File: config.mk
export PLATFORM = ihp-sg13g2
export DESIGN_NAME = spi_mcp4822_flat
export DESIGN_NICKNAME = d
export VERILOG_FILES = /design/src/rtl/mcp4822_pkg.sv /design/src/rtl/spi_mcp4822_if.sv /design/src/rtl/mcp4822_frame_tx.sv /design/src/rtl/spi_mcp4822.sv /design/src/flat_wrapper.sv
export SDC_FILE = /design/constraint.sdc
export NUM_CORES = 1
export LEC_CHECK = 0
export ABC_AREA = 1
export BUFFER_PORTS_ARGS = -buffer_cell sg13g2_buf_2
export CAP_MARGIN = 40
export CORE_MARGIN = 20
export CORE_UTILIZATION = 30
export CTS_CLUSTER_SIZE = 7
export DETAILED_ROUTE_END_ITERATION = 8
export PLACE_DENSITY = 0.48
export SYNTH_ARGS = -nofsm -noshare
export SYNTH_HDL_FRONTEND = slang
export SYNTH_SLANG_ARGS = --single-unit
File: constraint.sdc
create_clock -name clk -period 1.25 [get_ports clk]
set_clock_uncertainty 0.1 [all_clocks]
set_input_delay 0.0625 -clock clk [delete_from_list [all_inputs] [get_ports clk]]
set_output_delay 0.0625 -clock clk [all_outputs]
set_load 0.01 [all_outputs]
File: src/rtl/mcp4822_pkg.sv
// rtl/mcp4822_pkg.sv - shared states, frame bit positions and frame builder for the MCP4822 writer
package mcp4822_pkg;

  typedef enum logic [2:0] {
    IDLE,
    FRAME_A,
    GAP,
    FRAME_B,
    GAP_B,
    LDAC_PULSE
  } state_t;

  localparam int AB_BIT   = 15;
  localparam int GA_BIT   = 13;
  localparam int SHDN_BIT = 12;

  // Bit 14 is a don't-care in the DAC and is always sent as 0.
  function automatic logic [15:0] build_frame(input logic ab, input logic ga,
                                              input logic shdn, input logic [11:0] data);
    logic [15:0] w;
    w           = {4'b0000, data};
    w[AB_BIT]   = ab;
    w[GA_BIT]   = ga;
    w[SHDN_BIT] = shdn;
    return w;
  endfunction

endpackage

File: src/rtl/spi_mcp4822_if.sv
// rtl/spi_mcp4822_if.sv - sample-pair handshake bus; MCP4822_SHDN_EN adds per-channel shutdown
interface spi_mcp4822_if;
  logic [11:0] i_data_a;
  logic [11:0] i_data_b;
  logic        i_valid;
  logic        o_ready;
`ifdef MCP4822_SHDN_EN
  logic        i_shdn_a;
  logic        i_shdn_b;

  modport master (output i_data_a, i_data_b, i_valid, i_shdn_a, i_shdn_b, input o_ready);
  modport slave  (input i_data_a, i_data_b, i_valid, i_shdn_a, i_shdn_b, output o_ready);
`else
  modport master (output i_data_a, i_data_b, i_valid, input o_ready);
  modport slave  (input i_data_a, i_data_b, i_valid, output o_ready);
`endif
endinterface

File: src/rtl/mcp4822_frame_tx.sv
// rtl/mcp4822_frame_tx.sv - one CS-framed 16-bit SPI mode 0,0 write, MSB first
module mcp4822_frame_tx #(
  parameter int CLK_DIV = 4
) (
  input  logic        clk,
  input  logic        rst_n,
  input  logic [15:0] word,
  input  logic        start,
  output logic        cs,
  output logic        sck,
  output logic        mosi,
  output logic        done
);
  localparam int HC_W = (CLK_DIV > 1) ? $clog2(CLK_DIV) : 1;
  localparam logic [HC_W-1:0] HC_LAST = HC_W'(CLK_DIV - 1);

  logic [HC_W-1:0] half_cnt;
  logic [4:0]      bit_cnt;
  logic [15:0]     shreg;

  // Asserted on the edge that raises CS, so the sequencer can count the gap from there.
  assign done = !cs && (half_cnt == HC_LAST) && (bit_cnt == 5'd16);

  always_ff @(posedge clk) begin
    if (!rst_n) begin
      cs       <= 1'b1;
      sck      <= 1'b0;
      mosi     <= 1'b0;
      half_cnt <= '0;
      bit_cnt  <= '0;
      shreg    <= '0;
    end else if (cs) begin
      if (start) begin
        cs       <= 1'b0;
        sck      <= 1'b0;
        mosi     <= word[15];
        shreg    <= {word[14:0], 1'b0};
        half_cnt <= '0;
        bit_cnt  <= '0;
      end
    end else if (half_cnt != HC_LAST) begin
      half_cnt <= half_cnt + 1'b1;
    end else begin
      half_cnt <= '0;
      if (bit_cnt == 5'd16) begin
        cs <= 1'b1;
      end else if (!sck) begin
        sck <= 1'b1;
      end else begin
        // The falling edge after bit 0 shifts in the zero fill, leaving MOSI low for the tail.
        sck     <= 1'b0;
        bit_cnt <= bit_cnt + 1'b1;
        mosi    <= shreg[15];
        shreg   <= {shreg[14:0], 1'b0};
      end
    end
  end

endmodule

File: src/rtl/spi_mcp4822.sv
// rtl/spi_mcp4822.sv - MCP4822 pair writer: frame A, gap, frame B, gap, LDAC strobe; MCP4822_SHDN_EN optional
module spi_mcp4822
  import mcp4822_pkg::*;
#(
  parameter int CLK_DIV    = 4,
  parameter int GAIN_1X    = 1,
  parameter int CS_HIGH    = 8,
  parameter int LDAC_WIDTH = 4
) (
  input  logic         clk,
  input  logic         rst_n,
  spi_mcp4822_if.slave bus,
  output logic         SCK,
  output logic         MOSI,
  output logic         CS,
  output logic         LDAC
);
  localparam int   CNT_MAX = (CS_HIGH > LDAC_WIDTH) ? CS_HIGH : LDAC_WIDTH;
  localparam int   CNT_W   = (CNT_MAX > 1) ? $clog2(CNT_MAX) : 1;
  localparam logic GA      = (GAIN_1X != 0);

  state_t           state;
  logic             ready;
  logic             start;
  logic [CNT_W-1:0] cnt;
  logic [11:0]      data_a;
  logic [11:0]      data_b;
  logic             shdn_a;
  logic             shdn_b;
  logic [15:0]      tx_word;
  logic             tx_done;

  assign bus.o_ready = ready;
  // The serializer latches the word on start, which is only issued on entry to FRAME_A or FRAME_B.
  assign tx_word = (state == FRAME_A) ? build_frame(1'b0, GA, shdn_a, data_a)
                                      : build_frame(1'b1, GA, shdn_b, data_b);

`ifdef MCP4822_SHDN_EN
  always_ff @(posedge clk) begin
    if (!rst_n) begin
      shdn_a <= 1'b1;
      shdn_b <= 1'b1;
    end else if (state == IDLE && ready && bus.i_valid) begin
      shdn_a <= ~bus.i_shdn_a;
      shdn_b <= ~bus.i_shdn_b;
    end
  end
`else
  assign shdn_a = 1'b1;
  assign shdn_b = 1'b1;
`endif

  always_ff @(posedge clk) begin
    if (!rst_n) begin
      state  <= IDLE;
      ready  <= 1'b0;
      start  <= 1'b0;
      LDAC   <= 1'b1;
      cnt    <= '0;
      data_a <= '0;
      data_b <= '0;
    end else begin
      start <= 1'b0;
      case (state)
        IDLE: begin
          if (ready && bus.i_valid) begin
            data_a <= bus.i_data_a;
            data_b <= bus.i_data_b;
            ready  <= 1'b0;
            start  <= 1'b1;
            state  <= FRAME_A;
          end else begin
            ready <= 1'b1;
          end
        end
        FRAME_A: if (tx_done) begin
          cnt   <= '0;
          state <= GAP;
        end
        // The CS-rise cycle counts as gap cycle 1 and the start cycle as the last one.
        GAP: if (cnt == CNT_W'(CS_HIGH - 2)) begin
          start <= 1'b1;
          state <= FRAME_B;
        end else begin
          cnt <= cnt + 1'b1;
        end
        FRAME_B: if (tx_done) begin
          cnt   <= '0;
          state <= GAP_B;
        end
        GAP_B: if (cnt == CNT_W'(CS_HIGH - 1)) begin
          cnt   <= '0;
          LDAC  <= 1'b0;
          state <= LDAC_PULSE;
        end else begin
          cnt <= cnt + 1'b1;
        end
        LDAC_PULSE: if (cnt == CNT_W'(LDAC_WIDTH - 1)) begin
          LDAC  <= 1'b1;
          ready <= 1'b1;
          state <= IDLE;
        end else begin
          cnt <= cnt + 1'b1;
        end
        default: state <= IDLE;
      endcase
    end
  end

  mcp4822_frame_tx #(.CLK_DIV(CLK_DIV)) u_tx (
    .clk   (clk),
    .rst_n (rst_n),
    .word  (tx_word),
    .start (start),
    .cs    (CS),
    .sck   (SCK),
    .mosi  (MOSI),
    .done  (tx_done)
  );

endmodule

File: src/flat_wrapper.sv
// flat-port wrapper written by rule: the top's interface ports become plain ports
module spi_mcp4822_flat import mcp4822_pkg::*;
#(
  parameter int CLK_DIV    = 4,
  parameter int GAIN_1X    = 1,
  parameter int CS_HIGH    = 8,
  parameter int LDAC_WIDTH = 4
)
  (clk, rst_n, SCK, MOSI, CS, LDAC, bus_i_data_a, bus_i_data_b, bus_i_valid, bus_o_ready);
  spi_mcp4822_if bus_i ();
  input  logic clk;
  input  logic rst_n;
  output logic SCK;
  output logic MOSI;
  output logic CS;
  output logic LDAC;
  input wire logic [$bits(bus_i.i_data_a)-1:0] bus_i_data_a;
  input wire logic [$bits(bus_i.i_data_b)-1:0] bus_i_data_b;
  input wire logic [$bits(bus_i.i_valid)-1:0] bus_i_valid;
  output wire logic [$bits(bus_i.o_ready)-1:0] bus_o_ready;
  assign bus_i.i_data_a = bus_i_data_a;
  assign bus_i.i_data_b = bus_i_data_b;
  assign bus_i.i_valid = bus_i_valid;
  assign bus_o_ready = bus_i.o_ready;
  spi_mcp4822 #(.CLK_DIV(CLK_DIV), .GAIN_1X(GAIN_1X), .CS_HIGH(CS_HIGH), .LDAC_WIDTH(LDAC_WIDTH)) u_core (.clk(clk), .rst_n(rst_n), .bus(bus_i), .SCK(SCK), .MOSI(MOSI), .CS(CS), .LDAC(LDAC));
endmodule
File: ihp-sg13g2_excerpts/config.mk
# From ihp-sg13g2/config.mk (excerpt)
# A value set with ?= is a default, which the design's own settings replace.
export DONT_USE_CELLS += \
sg13g2_lgcp_1 \
sg13g2_sighold \
sg13g2_slgcp_1 \
sg13g2_dfrbp_2
export IO_PLACER_V ?= Metal2
export IO_PLACER_H ?= Metal3
export MIN_ROUTING_LAYER    ?= Metal2
export MAX_ROUTING_LAYER    ?= Metal5
File: ihp-sg13g2_excerpts/tech.lef
# From ihp-sg13g2/lef/sg13g2_tech.lef (excerpt)
LAYER Metal2
  TYPE ROUTING ;
  DIRECTION VERTICAL ;
  PITCH 0.48 ;
  WIDTH 0.20 ;
END Metal2
LAYER Metal3
  TYPE ROUTING ;
  DIRECTION HORIZONTAL ;
  PITCH 0.42 ;
  WIDTH 0.20 ;
END Metal3
LAYER Metal4
  TYPE ROUTING ;
  DIRECTION VERTICAL ;
  PITCH 0.48 ;
  WIDTH 0.20 ;
END Metal4
LAYER Metal5
  TYPE ROUTING ;
  DIRECTION HORIZONTAL ;
  PITCH 0.42 ;
  WIDTH 0.20 ;
END Metal5
# From ihp-sg13g2/lef/sg13g2_stdcell.lef (excerpt)
SITE CoreSite
  CLASS CORE ;
  SIZE 0.48 BY 3.78 ;
END CoreSite
File: ihp-sg13g2_excerpts/setRC.tcl
# From ihp-sg13g2/setRC.tcl (excerpt)
# kohm/um and pF/um, for estimates until the routed wires are extracted.
set_layer_rc -layer Metal2 -resistance 2.53519E-03 -capacitance 1.69121E-04
set_layer_rc -layer Metal3 -resistance 1.54329E-03 -capacitance 1.82832E-04
set_layer_rc -layer Metal4 -resistance 6.31424E-04 -capacitance 1.66454E-04
set_layer_rc -layer Metal5 -resistance 6.84051E-04 -capacitance 8.57431E-05
set_wire_rc -signal -resistance 2.07259E-03 -capacitance 1.73072E-04
set_wire_rc -clock -resistance 2.48603E-03 -capacitance 1.44812E-04
File: ihp-sg13g2_excerpts/cells.lib
/* Excerpt of the cell library that the flow read, with its values unchanged. It holds, for a
   selection of cell families, the type with the most total area after synthesis of the first run.
   It also covers part of the worst setup path after layout of the first run. Delay tables are given
   for some arcs of that path, cut to the rows and columns near its slews and loads. Of an arc's
   conditions, only those that set its delay on the path are kept. Everything else is left out. */
/* ihp-sg13g2/lib/sg13g2_stdcell_typ_1p20V_25C.lib */
library (sg13g2_stdcell_typ_1p20V_25C) {
  delay_model : table_lookup;
  capacitive_load_unit (1,pf);
  leakage_power_unit : "1pW";
  time_unit : "1ns";
  voltage_unit : "1V";
  input_threshold_pct_fall : 50;
  input_threshold_pct_rise : 50;
  nom_temperature : 25;
  nom_voltage : 1.2;
  output_threshold_pct_fall : 50;
  output_threshold_pct_rise : 50;
  slew_lower_threshold_pct_fall : 20;
  slew_lower_threshold_pct_rise : 20;
  slew_upper_threshold_pct_fall : 80;
  slew_upper_threshold_pct_rise : 80;
  operating_conditions (sg13g2_stdcell_typ_1p20V_25C) {
    process : 1;
    temperature : 25;
    voltage : 1.2;
  }
  lu_table_template (TIMING_DELAY_7x7ds1) {
    variable_1 : input_net_transition;
    variable_2 : total_output_net_capacitance;
  }
  cell (sg13g2_a21oi_1) {
    area : 9.072;
    cell_leakage_power : 114.477;
    pin (Y) {
      direction : "output";
      function : "!((A1*A2)+B1)";
      max_capacitance : 0.3;
      timing () {
        related_pin : "B1";
        timing_sense : negative_unate;
        timing_type : combinational;
        when : "(A1 * !A2)";
        cell_rise (TIMING_DELAY_7x7ds1) {
          index_1 ("0.0186, 0.0966");
          index_2 ("0.001, 0.0234");
          values ( \
            "0.0442518, 0.177882", \
            "0.0714742, 0.213119" \
          );
        }
      }
    }
    pin (A1) {
      direction : "input";
      capacitance : 0.00301392;
    }
    pin (A2) {
      direction : "input";
      capacitance : 0.00304949;
    }
    pin (B1) {
      direction : "input";
      capacitance : 0.00287829;
    }
  }
  cell (sg13g2_buf_4) {
    area : 14.5152;
    pin (X) {
      direction : "output";
      function : "A";
      max_capacitance : 1.2;
      timing () {
        related_pin : "A";
        timing_sense : positive_unate;
        timing_type : combinational;
        cell_rise (TIMING_DELAY_7x7ds1) {
          index_1 ("0.0186, 0.0966, 0.174");
          index_2 ("0.001, 0.0936");
          values ( \
            "0.0708627, 0.146472", \
            "0.112562, 0.189354", \
            "0.142069, 0.221334" \
          );
        }
      }
    }
    pin (A) {
      direction : "input";
      capacitance : 0.00370215;
    }
  }
  cell (sg13g2_dfrbpq_1) {
    area : 48.9888;
    cell_leakage_power : 510.516;
    pin (Q) {
      direction : "output";
      function : "IQ";
      max_capacitance : 0.3;
    }
    pin (CLK) {
      direction : "input";
      capacitance : 0.00276968;
    }
    pin (D) {
      direction : "input";
      capacitance : 0.00141962;
    }
    pin (RESET_B) {
      direction : "input";
      capacitance : 0.00508666;
    }
    ff (IQ,IQN) {
      clear : "RESET_B'";
      clocked_on : "CLK";
      next_state : "D";
    }
  }
  cell (sg13g2_dfrbpq_2) {
    area : 50.8032;
    pin (Q) {
      direction : "output";
      function : "IQ";
      max_capacitance : 0.6;
      timing () {
        related_pin : "CLK";
        timing_sense : non_unate;
        timing_type : rising_edge;
        cell_rise (TIMING_DELAY_7x7ds1) {
          index_1 ("0.0186, 0.0966, 0.174");
          index_2 ("0.001, 0.0468, 0.078");
          values ( \
            "0.167479, 0.239245, 0.282804", \
            "0.205028, 0.276785, 0.320311", \
            "0.230715, 0.302456, 0.345941" \
          );
        }
      }
    }
    pin (CLK) {
      direction : "input";
      capacitance : 0.00277906;
    }
    pin (D) {
      direction : "input";
      capacitance : 0.00142328;
    }
    pin (RESET_B) {
      direction : "input";
      capacitance : 0.00513072;
    }
    ff (IQ,IQN) {
      clear : "RESET_B'";
      clocked_on : "CLK";
      next_state : "D";
    }
  }
  cell (sg13g2_inv_1) {
    area : 5.4432;
    cell_leakage_power : 63.0032;
    pin (Y) {
      direction : "output";
      function : "!(A)";
      max_capacitance : 0.3;
    }
    pin (A) {
      direction : "input";
      capacitance : 0.00286745;
    }
  }
  cell (sg13g2_nand2_1) {
    area : 7.2576;
    cell_leakage_power : 81.2456;
    pin (Y) {
      direction : "output";
      function : "!(A*B)";
      max_capacitance : 0.3;
    }
    pin (A) {
      direction : "input";
      capacitance : 0.00288593;
    }
    pin (B) {
      direction : "input";
      capacitance : 0.00297812;
    }
  }
  cell (sg13g2_nand3_1) {
    area : 9.072;
    pin (Y) {
      direction : "output";
      function : "!(A*B*C)";
      max_capacitance : 0.3;
      timing () {
        related_pin : "A";
        timing_sense : negative_unate;
        timing_type : combinational;
        cell_rise (TIMING_DELAY_7x7ds1) {
          index_1 ("0.0186, 0.0966");
          index_2 ("0.001, 0.0234");
          values ( \
            "0.0256186, 0.0893872", \
            "0.0492942, 0.132368" \
          );
        }
      }
    }
    pin (A) {
      direction : "input";
      capacitance : 0.00287977;
    }
    pin (B) {
      direction : "input";
      capacitance : 0.00300949;
    }
    pin (C) {
      direction : "input";
      capacitance : 0.00297917;
    }
  }
  cell (sg13g2_nor2b_2) {
    area : 12.7008;
    pin (Y) {
      direction : "output";
      function : "!(A+!B_N)";
      max_capacitance : 0.6;
      timing () {
        related_pin : "A";
        timing_sense : negative_unate;
        timing_type : combinational;
        cell_rise (TIMING_DELAY_7x7ds1) {
          index_1 ("0.0186, 0.0966");
          index_2 ("0.001, 0.0468");
          values ( \
            "0.0307219, 0.166918", \
            "0.0513053, 0.202243" \
          );
        }
      }
    }
    pin (A) {
      direction : "input";
      capacitance : 0.00567165;
    }
    pin (B_N) {
      direction : "input";
      capacitance : 0.00268047;
    }
  }
  cell (sg13g2_o21ai_1) {
    area : 9.072;
    cell_leakage_power : 126.64;
    pin (Y) {
      direction : "output";
      function : "!((A1+A2)*B1)";
      max_capacitance : 0.3;
      timing () {
        related_pin : "A2";
        timing_sense : negative_unate;
        timing_type : combinational;
        cell_fall (TIMING_DELAY_7x7ds1) {
          index_1 ("0.0186, 0.0966, 0.174");
          index_2 ("0.001, 0.0234");
          values ( \
            "0.0393224, 0.133673", \
            "0.0625656, 0.168741", \
            "0.0752713, 0.197652" \
          );
        }
      }
    }
    pin (A1) {
      direction : "input";
      capacitance : 0.00337155;
    }
    pin (A2) {
      direction : "input";
      capacitance : 0.0033406;
    }
    pin (B1) {
      direction : "input";
      capacitance : 0.00320963;
    }
  }
}
* Use of the excerpt's cells after synthesis of the first run
** Cells by type
- dfrbpq_1 :: number 58, total area 2841.4 µm²
- a21oi_1 :: number 67, total area 607.8 µm²
- o21ai_1 :: number 48, total area 435.5 µm²
- nand2_1 :: number 39, total area 283.0 µm²
- inv_1 :: number 36, total area 196.0 µm²
- nand3_1 :: number 12, total area 108.9 µm²
- nor2b_2 :: number 2, total area 25.4 µm²
- buf_4 :: number 1, total area 14.5 µm²
- types not in the excerpt (21) :: number 81, total area 986.8 µm²
- total :: number 344, total area 5499.2 µm²

* Cell delays on the worst setup path of the routed design of the first run
With extracted wires. A load is pins plus wire; the timer also models wire resistance, so a delay can differ from the table's value at that load.
** Start of the path
- Path kind :: register to register
- Launch clock arrival :: 0.3303 ns
** Arc by arc
- dfrbpq_2 :: arc CLK to Q, edges rise to rise, input wire delay 0.0000 ns, input transition 0.0313 ns, fanout 5, output load 0.0265 pF, arc delay 0.2133 ns, arrival at the output 0.5436 ns
- buf_1 :: arc A to X, edges rise to rise, input wire delay 0.0004 ns, input transition 0.0651 ns, fanout 1, output load 0.0063 pF, arc delay 0.0852 ns, arrival at the output 0.6293 ns
- nor2_2 :: arc A to Y, edges rise to fall, input wire delay 0.0000 ns, input transition 0.0362 ns, fanout 2, output load 0.0076 pF, arc delay 0.0383 ns, arrival at the output 0.6677 ns
- nand3_1 :: arc A to Y, edges fall to rise, input wire delay 0.0001 ns, input transition 0.0255 ns, fanout 1, output load 0.0070 pF, arc delay 0.0454 ns, arrival at the output 0.7131 ns
- nand2_2 :: arc B to Y, edges rise to fall, input wire delay 0.0000 ns, input transition 0.0503 ns, fanout 2, output load 0.0093 pF, arc delay 0.0623 ns, arrival at the output 0.7754 ns
- nor2b_2 :: arc A to Y, edges fall to rise, input wire delay 0.0001 ns, input transition 0.0483 ns, fanout 2, output load 0.0141 pF, arc delay 0.0790 ns, arrival at the output 0.8545 ns
- buf_2 :: arc A to X, edges rise to rise, input wire delay 0.0001 ns, input transition 0.0770 ns, fanout 1, output load 0.0094 pF, arc delay 0.0971 ns, arrival at the output 0.9517 ns
- buf_8 :: arc A to X, edges rise to rise, input wire delay 0.0000 ns, input transition 0.0325 ns, fanout 7, output load 0.0303 pF, arc delay 0.0740 ns, arrival at the output 1.0257 ns
- buf_4 :: arc A to X, edges rise to rise, input wire delay 0.0004 ns, input transition 0.0283 ns, fanout 8, output load 0.0365 pF, arc delay 0.1048 ns, arrival at the output 1.1310 ns
- o21ai_1 :: arc A2 to Y, edges rise to fall, input wire delay 0.0006 ns, input transition 0.0514 ns, fanout 1, output load 0.0031 pF, arc delay 0.0582 ns, arrival at the output 1.1898 ns
- a21oi_1 :: arc B1 to Y, edges fall to rise, input wire delay 0.0000 ns, input transition 0.0434 ns, fanout 1, output load 0.0045 pF, arc delay 0.0740 ns, arrival at the output 1.2638 ns
** End of the path
- Arrival :: 1.2639 ns
- Data required time :: 1.3536 ns
- Path slack :: 0.0897 ns

==> flow_summary.json, run 1 <==
{
  "num_antenna_cells": 0,
  "start_util_pct": 30.8,
  "multi_input_area_um2": 2050,
  "antenna_found_initial": 0,
  "wl_um": 10000,
  "irDropWorstVdd_mv": 8.74,
  "drive_gt1_share_pct": 19.4,
  "grt_pass1_vias": 2801,
  "grt_pass1_wl_um": 16300,
  "path_cells": "buf_1 -> nor2_2 -> nand3_1 -> nand2_2 -> nor2b_2 -> buf_2 -> buf_8 -> buf_4 -> o21ai_1 -> a21oi_1",
  "globalRouteTotalUtil_pct": 4.68,
  "clock_latency_ns": 0.33,
  "firstDrtPassIters": 4,
  "clk_pin_slew_ns": 0.03,
  "area_delta_synth_final_pct": 30.7,
  "setup_viol": 0,
  "r2r_cells": 10,
  "ios": 32,
  "cp_slowest_cell": "dfrbpq_2",
  "yosysTopAreaCellShare_pct": 51.7,
  "yosys.area.top_type": "dfrbpq_1",
  "period_share_pct": 92.8,
  "syn_area_um2": 5500,
  "core_area_um2": 17800,
  "cp_top_family": "buffers and inverters",
  "num_tap_cells": 0,
  "crit_fanout": 8,
  "drv_cap": 0,
  "vias_per_cell": 5.17,
  "hpwl_um": 7340,
  "grt-busiest-layer": "Metal2",
  "rrSetupSlack_ns": 0.09,
  "whs_path_depth": 4,
  "start_kind": "register",
  "worstPathRequired_ns": 1.35,
  "die_area_um2": 30800,
  "ant_nets": 0,
  "arrival_ns": 1.26,
  "layout_common_cells": "67 x a21oi_1, 58 x tiehi, 53 x dfrbpq_1",
  "clockBufferDepth": 2,
  "syn_area_per_cell_um2": 16.0,
  "yosysWarnings": 1,
  "drv_fanout": 1,
  "portBuffers": 31,
  "slew_viol_final": 0,
  "clock_sinks": 58,
  "cts_tree": "built",
  "h-tree-depth": 4,
  "slew_headroom_pct": 91.5,
  "final_common_cell": "a21oi_1",
  "violations": "fanout limit",
  "cts_root_buf": "buf_4",
  "drc": 0,
  "nFillCells": 1167,
  "die_x_um": 175,
  "crit_path_end_kind": "register",
  "synth_seq_cells": 58,
  "num-nets-final": 532,
  "gr-usage-metal4_pct": 0,
  "min_period_ns": 1.16,
  "rows": 35,
  "gp_congestion": 0.494,
  "power-per-cell-area_nw_per_um2": 852,
  "vias": 2631,
  "die_h_um": 175,
  "worstSetupPathType": "register to register",
  "grt_max_degree": 17,
  "p_leak_uw": 0.696,
  "utilization_pct": 40.3,
  "slowest_delay_ns": 0.21,
  "hold_violations": 0,
  "numCtsBuffers": 17,
  "tightestPinTransition_ns": 0.212,
  "first_iter_violations": 97,
  "status": "finished, violations left",
  "max_freq_ghz": 0.862,
  "min_path_type": "input pin to register",
  "cp.depth": 10,
  "whs_ns": 0.167,
  "metal3_usage_pct": 7.65,
  "crit_buf_inv": 4,
  "overflow": 0,
  "yosysSeqAreaShare_pct": 51.7,
  "ys_types": 29,
  "synth_cells": 344,
  "metal2_usage_pct": 11.5,
  "synth_area_leaders": "dfrbpq_1 52%, a21oi_1 11%, o21ai_1 7.9%, nand2_1 5.1%, inv_1 3.6%",
  "wire_per_inst_um": 19.6,
  "regArea_um2": 2850
}
-- routing by layer --
layer	part of all wire (%)	up-vias	wire [µm]
Metal1	-	1460	-
Metal2	54	1148	5360
Metal3	45	23	4480
Metal4	1.6	0	160
Metal5	0	-	0
-- timing repair --
item | CTS | global route
pin swaps | 0 | 4
gates resized for setup | 5 | 12
setup buffers | 1 | 9
hold endpoints to repair | 32 | 0
setup endpoints to repair | 13 | 33
hold buffers | 26 | 0
-- through the flow --
stage          cells  TNS (ns)  total power [µW]  setup WS, ns  area, µm²
2_1_floorplan    401         0              4200         0.170       5910
3_3_place_gp     449         0              4460        0.0326       6190
3_5_place_dp     450     -1.05              4460        -0.128       6190
4_1_cts          500         0              6100        0.0240       7080
5_1_grt          509  -0.00705              6470      -0.00412       7190
6_report         509         0              6120        0.0897       7190
-- sequential cells by signal, summed over array words and instances, names as in the netlist --
name and flops:
u_core.u_tx.mosi 1, u_core.u_tx.half_cnt 2, u_core.u_tx.shreg 15, u_core.state 3
u_core.u_tx.sck 1, u_core.data_a 12, u_core.bus.o_ready 1, u_core.start 1
u_core.cnt 3, u_core.data_b 12, u_core.u_tx.bit_cnt 5, u_core.u_tx.cs 1
u_core.LDAC 1
-- logic make-up (layout without fill, tap and decap cells) --
group | count (synthesis) | after routing | synth area share [%]
compound gates | 123 | 123 | 20.6
simple gates | 100 | 100 | 16.0
buf+inv | 60 | 168 | 11.1
flops | 58 | 58 | 51.7
xor+xnor | 2 | 2 | 0.528
other cells | 1 | 58 | 0.132
-- layout make-up --
| type | instances | area share (%) |
|---|---|---|
| flip-flops and latches | 58 | 39.7 |
| clock inverters | 6 | 0.454 |
| inverters | 41 | 3.46 |
| multi-input cells | 225 | 28.5 |
| clock buffers | 17 | 5.45 |
| tie cells | 58 | 5.86 |
| repair buffers | 104 | 16.6 |
-- tightest hold or removal path, cell delays in order --
cell,delay (ns)
dlygate4sd3_1,0.36
buf_2,0.07
inv_1,0.03
a21oi_1,0.05
-- power by group --
part | total (µW) | internal (µW) | switching [µW]
combinational | 1370 | 644 | 726
clock | 1540 | 977 | 563
sequential | 3210 | 3040 | 167
-- path summary, 6_finish.rpt --
path / from / to
max: u_core.u_tx.cs / u_core.u_tx.shreg[10]
min: bus_i_data_a[5] / u_core.data_a[5]
max reg2reg: u_core.u_tx.cs / u_core.u_tx.shreg[10]
min reg2reg: u_core.data_b[9] / u_core.data_b[9]
-- cell usage after synthesis (all sizes together) --
| cell type | instances |
|---|---|
| a21o | 1 |
| nor2b | 5 |
| tiehi | 1 |
| nand2 | 45 |
| a22oi | 6 |
| a21oi | 68 |
| nand4 | 1 |
| nor2 | 24 |
| inv | 41 |
| nand3b | 1 |
| xnor2 | 2 |
| o21ai | 48 |
| dfrbpq | 58 |
| buf | 19 |
| nor3 | 5 |
| nand2b | 7 |
| nand3 | 12 |
(Power assumes the default switching activity.)
==> run 2: changes to the inputs <==
--- a/config.mk
+++ b/config.mk
@@ -13,6 +13,7 @@
 export CTS_CLUSTER_SIZE = 7
 export DETAILED_ROUTE_END_ITERATION = 8
 export PLACE_DENSITY = 0.48
+export RECOVER_POWER = 100
 export SYNTH_ARGS = -nofsm -noshare
 export SYNTH_HDL_FRONTEND = slang
 export SYNTH_SLANG_ARGS = --single-unit
==> run 2 against run 1 <==
The run still ends with fanout limit unresolved. Sequential power about the same. Register-to-register slack about the same. Utilization decreased by 0.061 points. Combinational power about the same. Count of clock-buffer cells in the layout unchanged. Via count decreased by 0.15%. Routed wire length decreased by 0.13%. Clock power about the same. First-iteration DRC count increased by 4.1%. Critical path type unchanged. Global-route usage unchanged.
==> flow_summary.json, run 2 (synthesis gave the netlist of run 1 again) <==
{
  "status": "finished, violations left",
  "violations": "fanout limit",
  "num_tap_cells": 0,
  "layout_common_cells": "67 x a21oi_1, 58 x tiehi, 53 x dfrbpq_1",
  "wire_per_inst_um": 19.6,
  "cts_tree": "built",
  "largest_register_ffs": 15,
  "p_leak_uw": 0.695,
  "metal3_usage_pct": 7.65,
  "gr-usage-metal4_pct": 0,
  "hold_violations": 0,
  "drive_gt1_share_pct": 18.3,
  "num_antenna_cells": 0,
  "min_period_ns": 1.16,
  "globalRouteTotalUtil_pct": 4.68,
  "drv_fanout": 1,
  "num-nets-final": 532,
  "numCtsBuffers": 17,
  "setup_viol": 0,
  "die_x_um": 175,
  "grt-busiest-layer": "Metal2",
  "dp.cells": 450,
  "worstPathRequired_ns": 1.35,
  "core_area_um2": 17800,
  "firstDrtPassIters": 4,
  "slew_viol_final": 0,
  "irDropWorstVdd_mv": 8.48,
  "post-place-ws_ns": -0.128,
  "antenna_found_initial": 0,
  "start_kind": "register",
  "worstSetupPathType": "register to register",
  "clock_sinks": 58,
  "reg.largest.list": "u_core.u_tx.shreg (15), u_core.data_a (12), u_core.data_b (12)",
  "clk_pin_slew_ns": 0.03,
  "drv_cap": 0,
  "metal2_usage_pct": 11.5,
  "die_h_um": 175,
  "final_common_cell": "a21oi_1",
  "tightestPinTransition_ns": 0.210,
  "vias_per_cell": 5.16,
  "max_freq_ghz": 0.862,
  "min_path_type": "input pin to register",
  "area_delta_synth_final_pct": 30.5,
  "ios": 32,
  "rows": 35,
  "final_cells": 509,
  "gp_congestion": 0.494,
  "slew_headroom_pct": 91.6,
  "fin_ws_ns": 0.0899,
  "power-per-cell-area_nw_per_um2": 852,
  "drc": 0,
  "ant_nets": 0,
  "clock_latency_ns": 0.33,
  "arrival_ns": 1.26,
  "vias": 2627,
  "portBuffers": 31,
  "setup_tns_ns": 0,
  "crit_fanout": 8,
  "period_share_pct": 92.8,
  "hpwl_um": 7340,
  "first_iter_violations": 101,
  "die_area_um2": 30800,
  "clockBufferDepth": 2,
  "crit_path_end_kind": "register",
  "wl_um": 9980,
  "grt_max_degree": 17,
  "h-tree-depth": 4,
  "grt_pass1_vias": 2801,
  "cts_root_buf": "buf_4",
  "start_util_pct": 30.8,
  "overflow": 0,
  "top_register": "u_core.u_tx.shreg",
  "grt_pass1_wl_um": 16300
}
-- run 2: power breakdown --
group	switching, µW	total (µW)	internal [µW]
registers	166	3210	3040
logic	727	1360	636
clock network	561	1540	977
total	1450	6110	4660
-- run 2: path summary, 6_finish.rpt --
kind | start | end | slack [ns] | cells after the start
setup / recovery | u_core.u_tx.cs | u_core.u_tx.shreg[10] | 0.09 | 10
hold / removal | bus_i_data_a[5] | u_core.data_a[5] | 0.17 | 4
setup reg to reg | u_core.u_tx.cs | u_core.u_tx.shreg[10] | 0.09 | 10
hold reg to reg | u_core.u_tx.half_cnt[0] | u_core.u_tx.half_cnt[0] | 0.19 | 1
-- run 2: critical path, stage by stage (launching register included) --
cell	delay [ns]
dfrbpq_2	0.21
buf_1	0.09
nor2_2	0.04
nand3_1	0.05
nand2_2	0.06
nor2b_2	0.08
buf_2	0.10
buf_8	0.07
buf_4	0.10
o21ai_1	0.06
a21oi_1	0.07
-- run 2: final cells by class --
cell class	count	area [µm²]
multi-input cells	225	2050
clock buffers	17	392
tie cells	58	421
repair buffers	104	1180
clock inverters	6	32.7
flip-flops and latches	58	2850
fillers	1170	10700
inverters	41	249
-- run 2: metrics by stage --
stage	area [µm²]	hold WS [ns]	power, µW	util [%]
3_3_place_gp	6190	0.127	4460	34.7
4_1_cts	7080	0.144	6100	39.7
6_report	7180	0.169	6110	40.2
5_1_grt	7180	0.144	6460	40.2
2_1_floorplan	5910	0.0613	4200	-
3_5_place_dp	6190	0.132	4460	34.7
-- run 2: repair_timing --
item	CTS	global route
hold buffers	26	0
setup buffers	1	9
setup endpoints to repair	13	33
pin swaps	0	4
cloned	0	0
hold endpoints to repair	32	0
gates resized for setup	5	12
-- run 2: layer usage --
layer / routed length, µm / vias up
Metal2: 5350 / 1142
Metal4: 173 / 0
Metal5: 0 / -
Metal1: - / 1460
Metal3: 4460 / 25
==> run 3: changes to the inputs <==
--- a/config.mk
+++ b/config.mk
@@ -6,13 +6,14 @@
 export NUM_CORES = 1
 export LEC_CHECK = 0
 export ABC_AREA = 1
-export BUFFER_PORTS_ARGS = -buffer_cell sg13g2_buf_2
 export CAP_MARGIN = 40
 export CORE_MARGIN = 20
 export CORE_UTILIZATION = 30
 export CTS_CLUSTER_SIZE = 7
 export DETAILED_ROUTE_END_ITERATION = 8
-export PLACE_DENSITY = 0.48
+export DONT_BUFFER_PORTS = 1
+export GPL_ROUTABILITY_DRIVEN = 1
+export PLACE_DENSITY = 0.46
 export RECOVER_POWER = 100
 export SYNTH_ARGS = -nofsm -noshare
 export SYNTH_HDL_FRONTEND = slang
==> run 3 against run 2 <==
The flow still finishes with violations (fanout limit). Fmax decreased by 1.7%. Hold slack got worse by 0.083 ns. Combinational power decreased by 7%. Sequential cell count unchanged. Worst setup slack got worse by 0.020 ns. Cell area decreased by 4.8%. Sequential share of layout area increased by 2.0 points. Power decreased by 1.5%. Global-route usage decreased by 0.12 points. Count of clock-buffer cells in the layout unchanged. Sequential power about the same.
==> flow_summary.json, run 3 (synthesis gave the netlist of run 1 again) <==
{
  "power-per-cell-area_nw_per_um2": 881,
  "slew_headroom_pct": 90.9,
  "multi_input_area_um2": 2030,
  "start_util_pct": 30.8,
  "overflow": 0,
  "wl_metal4_um": 141,
  "firstDrtPassIters": 4,
  "arrival_ns": 1.29,
  "vias_per_cell": 5.36,
  "num_tap_cells": 0,
  "stdcell_area_um2": 6830,
  "irDropWorstVdd_mv": 7.80,
  "final_common_cell": "a21oi_1",
  "clk_pin_slew_ns": 0.03,
  "globalRouteTotalUtil_pct": 4.57,
  "h-tree-depth": 4,
  "maxUsedRoutingLayer": "Metal5",
  "p_sw_share_pct": 23.8,
  "grt_pass1_wl_um": 15700,
  "top_register": "u_core.u_tx.shreg",
  "die_area_um2": 30800,
  "comb_power_share_pct": 21.1,
  "status": "finished, violations left",
  "switching_power_uw": 1430,
  "ios": 32,
  "period_share_pct": 94.4,
  "pwr-share-seq_pct": 53.4,
  "drv_fanout": 2,
  "min_period_ns": 1.18,
  "drc": 0,
  "ant_nets": 0,
  "regArea_um2": 2850,
  "wirelength_metal2_um": 5370,
  "tightestPinTransition_ns": 0.229,
  "rsz0062_at_grt": "false",
  "gp_congestion": 0.490,
  "antenna_found_initial": 0,
  "setup_tns_ns": 0,
  "p_total_uw": 6020,
  "crit_fanout": 8,
  "first_iter_violations": 97,
  "clock_sinks": 58,
  "grt_pass1_vias": 2599,
  "drive_gt1_share_pct": 12.7,
  "internal_power_uw": 4590,
  "setup_viol": 0,
  "portBuffers": 0,
  "cts_root_buf": "buf_4",
  "r2r-start": "u_core.u_tx.cs",
  "area_delta_synth_final_pct": 24.2,
  "whs_ns": 0.0858,
  "clkPwrFrac_pct": 25.5,
  "wl_um": 9920,
  "die_h_um": 175,
  "die_x_um": 175,
  "crit_path_end_kind": "register",
  "start_kind": "register",
  "p_leak_uw": 0.717,
  "route.metal3.wl_um": 4400,
  "layout_common_cells": "67 x a21oi_1, 58 x tiehi, 55 x dfrbpq_1",
  "num_antenna_cells": 0,
  "violations": "fanout limit",
  "vias": 2497,
  "placed_area_um2": 5880,
  "rows": 35,
  "nFillCells": 1178,
  "startpoint": "u_core.u_tx.cs",
  "hold_violations": 0,
  "clockBufferDepth": 2,
  "cts_tree": "built",
  "numCtsBuffers": 17,
  "reg.largest.list": "u_core.u_tx.shreg (15), u_core.data_a (12), u_core.data_b (12)",
  "clock_latency_ns": 0.33,
  "num-nets-final": 489,
  "min_path_type": "input pin to register",
  "slew_viol_final": 0,
  "wire_per_inst_um": 21.3,
  "min_from": "rst_n",
  "grt_max_degree": 49,
  "max_freq_ghz": 0.847,
  "hpwl_um": 6920,
  "drv_cap": 0,
  "worstPathRequired_ns": 1.36,
  "worstSetupPathType": "register to register",
  "largest_register_ffs": 15,
  "core_area_um2": 17800
}
==> run 3: cell count changes in the layout (fill, tap and decap cells not counted), moves of 2 or more <==
cell	change
buf_2	-26
buf_1	-18
dlygate4sd3_1	+3
buf_4	-2
dfrbpq_1	+2
dfrbpq_2	-2
nand2_1	+2
nand2_2	-2
==> run 3: worst paths after layout <==
path	slack [ns]	cells past startpoint	endpoint
min	0.09	2	u_core.u_tx.cs
min reg2reg	0.20	2	u_core.data_b[8]
max	0.07	5	u_core.u_tx.half_cnt[0]
max reg2reg	0.07	5	u_core.u_tx.half_cnt[0]
==> run 3: critical path, cell delays in order, from the launching register on <==
cell and delay [ns]:
dfrbpq_1 0.25, inv_4 0.06, buf_2 0.13, o21ai_1 0.10
dlygate4sd3_1 0.39, a21oi_1 0.03
==> run 3: metal layers <==
layer,global-route usage (%),up-vias
Metal4,0,3
Metal5,0,-
Metal3,7.73,24
Metal2,10.9,1098
Metal1,-,1372
==> run 3: final cells by class <==
type / instances / share of cell area, %
timing repair buffer: 61 / 12.6
sequential: 58 / 41.7
multi-input combinational: 225 / 29.7
tie: 58 / 6.16
clock inverter: 6 / 0.478
inverter: 41 / 3.64
clock buffer: 17 / 5.74
==> run 3: power by group through the flow <==
stage,logic [µW],registers (µW),clock network (µW)
after floorplan,1010,3190,0
after global placement,1180,3240,0
after detailed placement,1180,3240,0
after CTS,1240,3220,1580
after global routing,1440,3250,1660
final,1270,3210,1530
==> run 3: stage by stage <==
step           setup slack, ns  std cells  util, %
3_5_place_dp            0.0247        410     33.0
5_1_grt                0.00575        466     38.3
2_1_floorplan            0.170        401        -
3_3_place_gp            0.0269        410     33.0
6_report                0.0697        466     38.3
4_1_cts                0.00595        455     37.3
==> run 3: what timing repair did <==
| action | in CTS | in global routing |
|---|---|---|
| endpoints found under the hold margin | 51 | 47 |
| setup buffers | 0 | 3 |
| hold buffers | 22 | 8 |
| resized for setup | 0 | 5 |
| setup endpoints to repair | 0 | 18 |
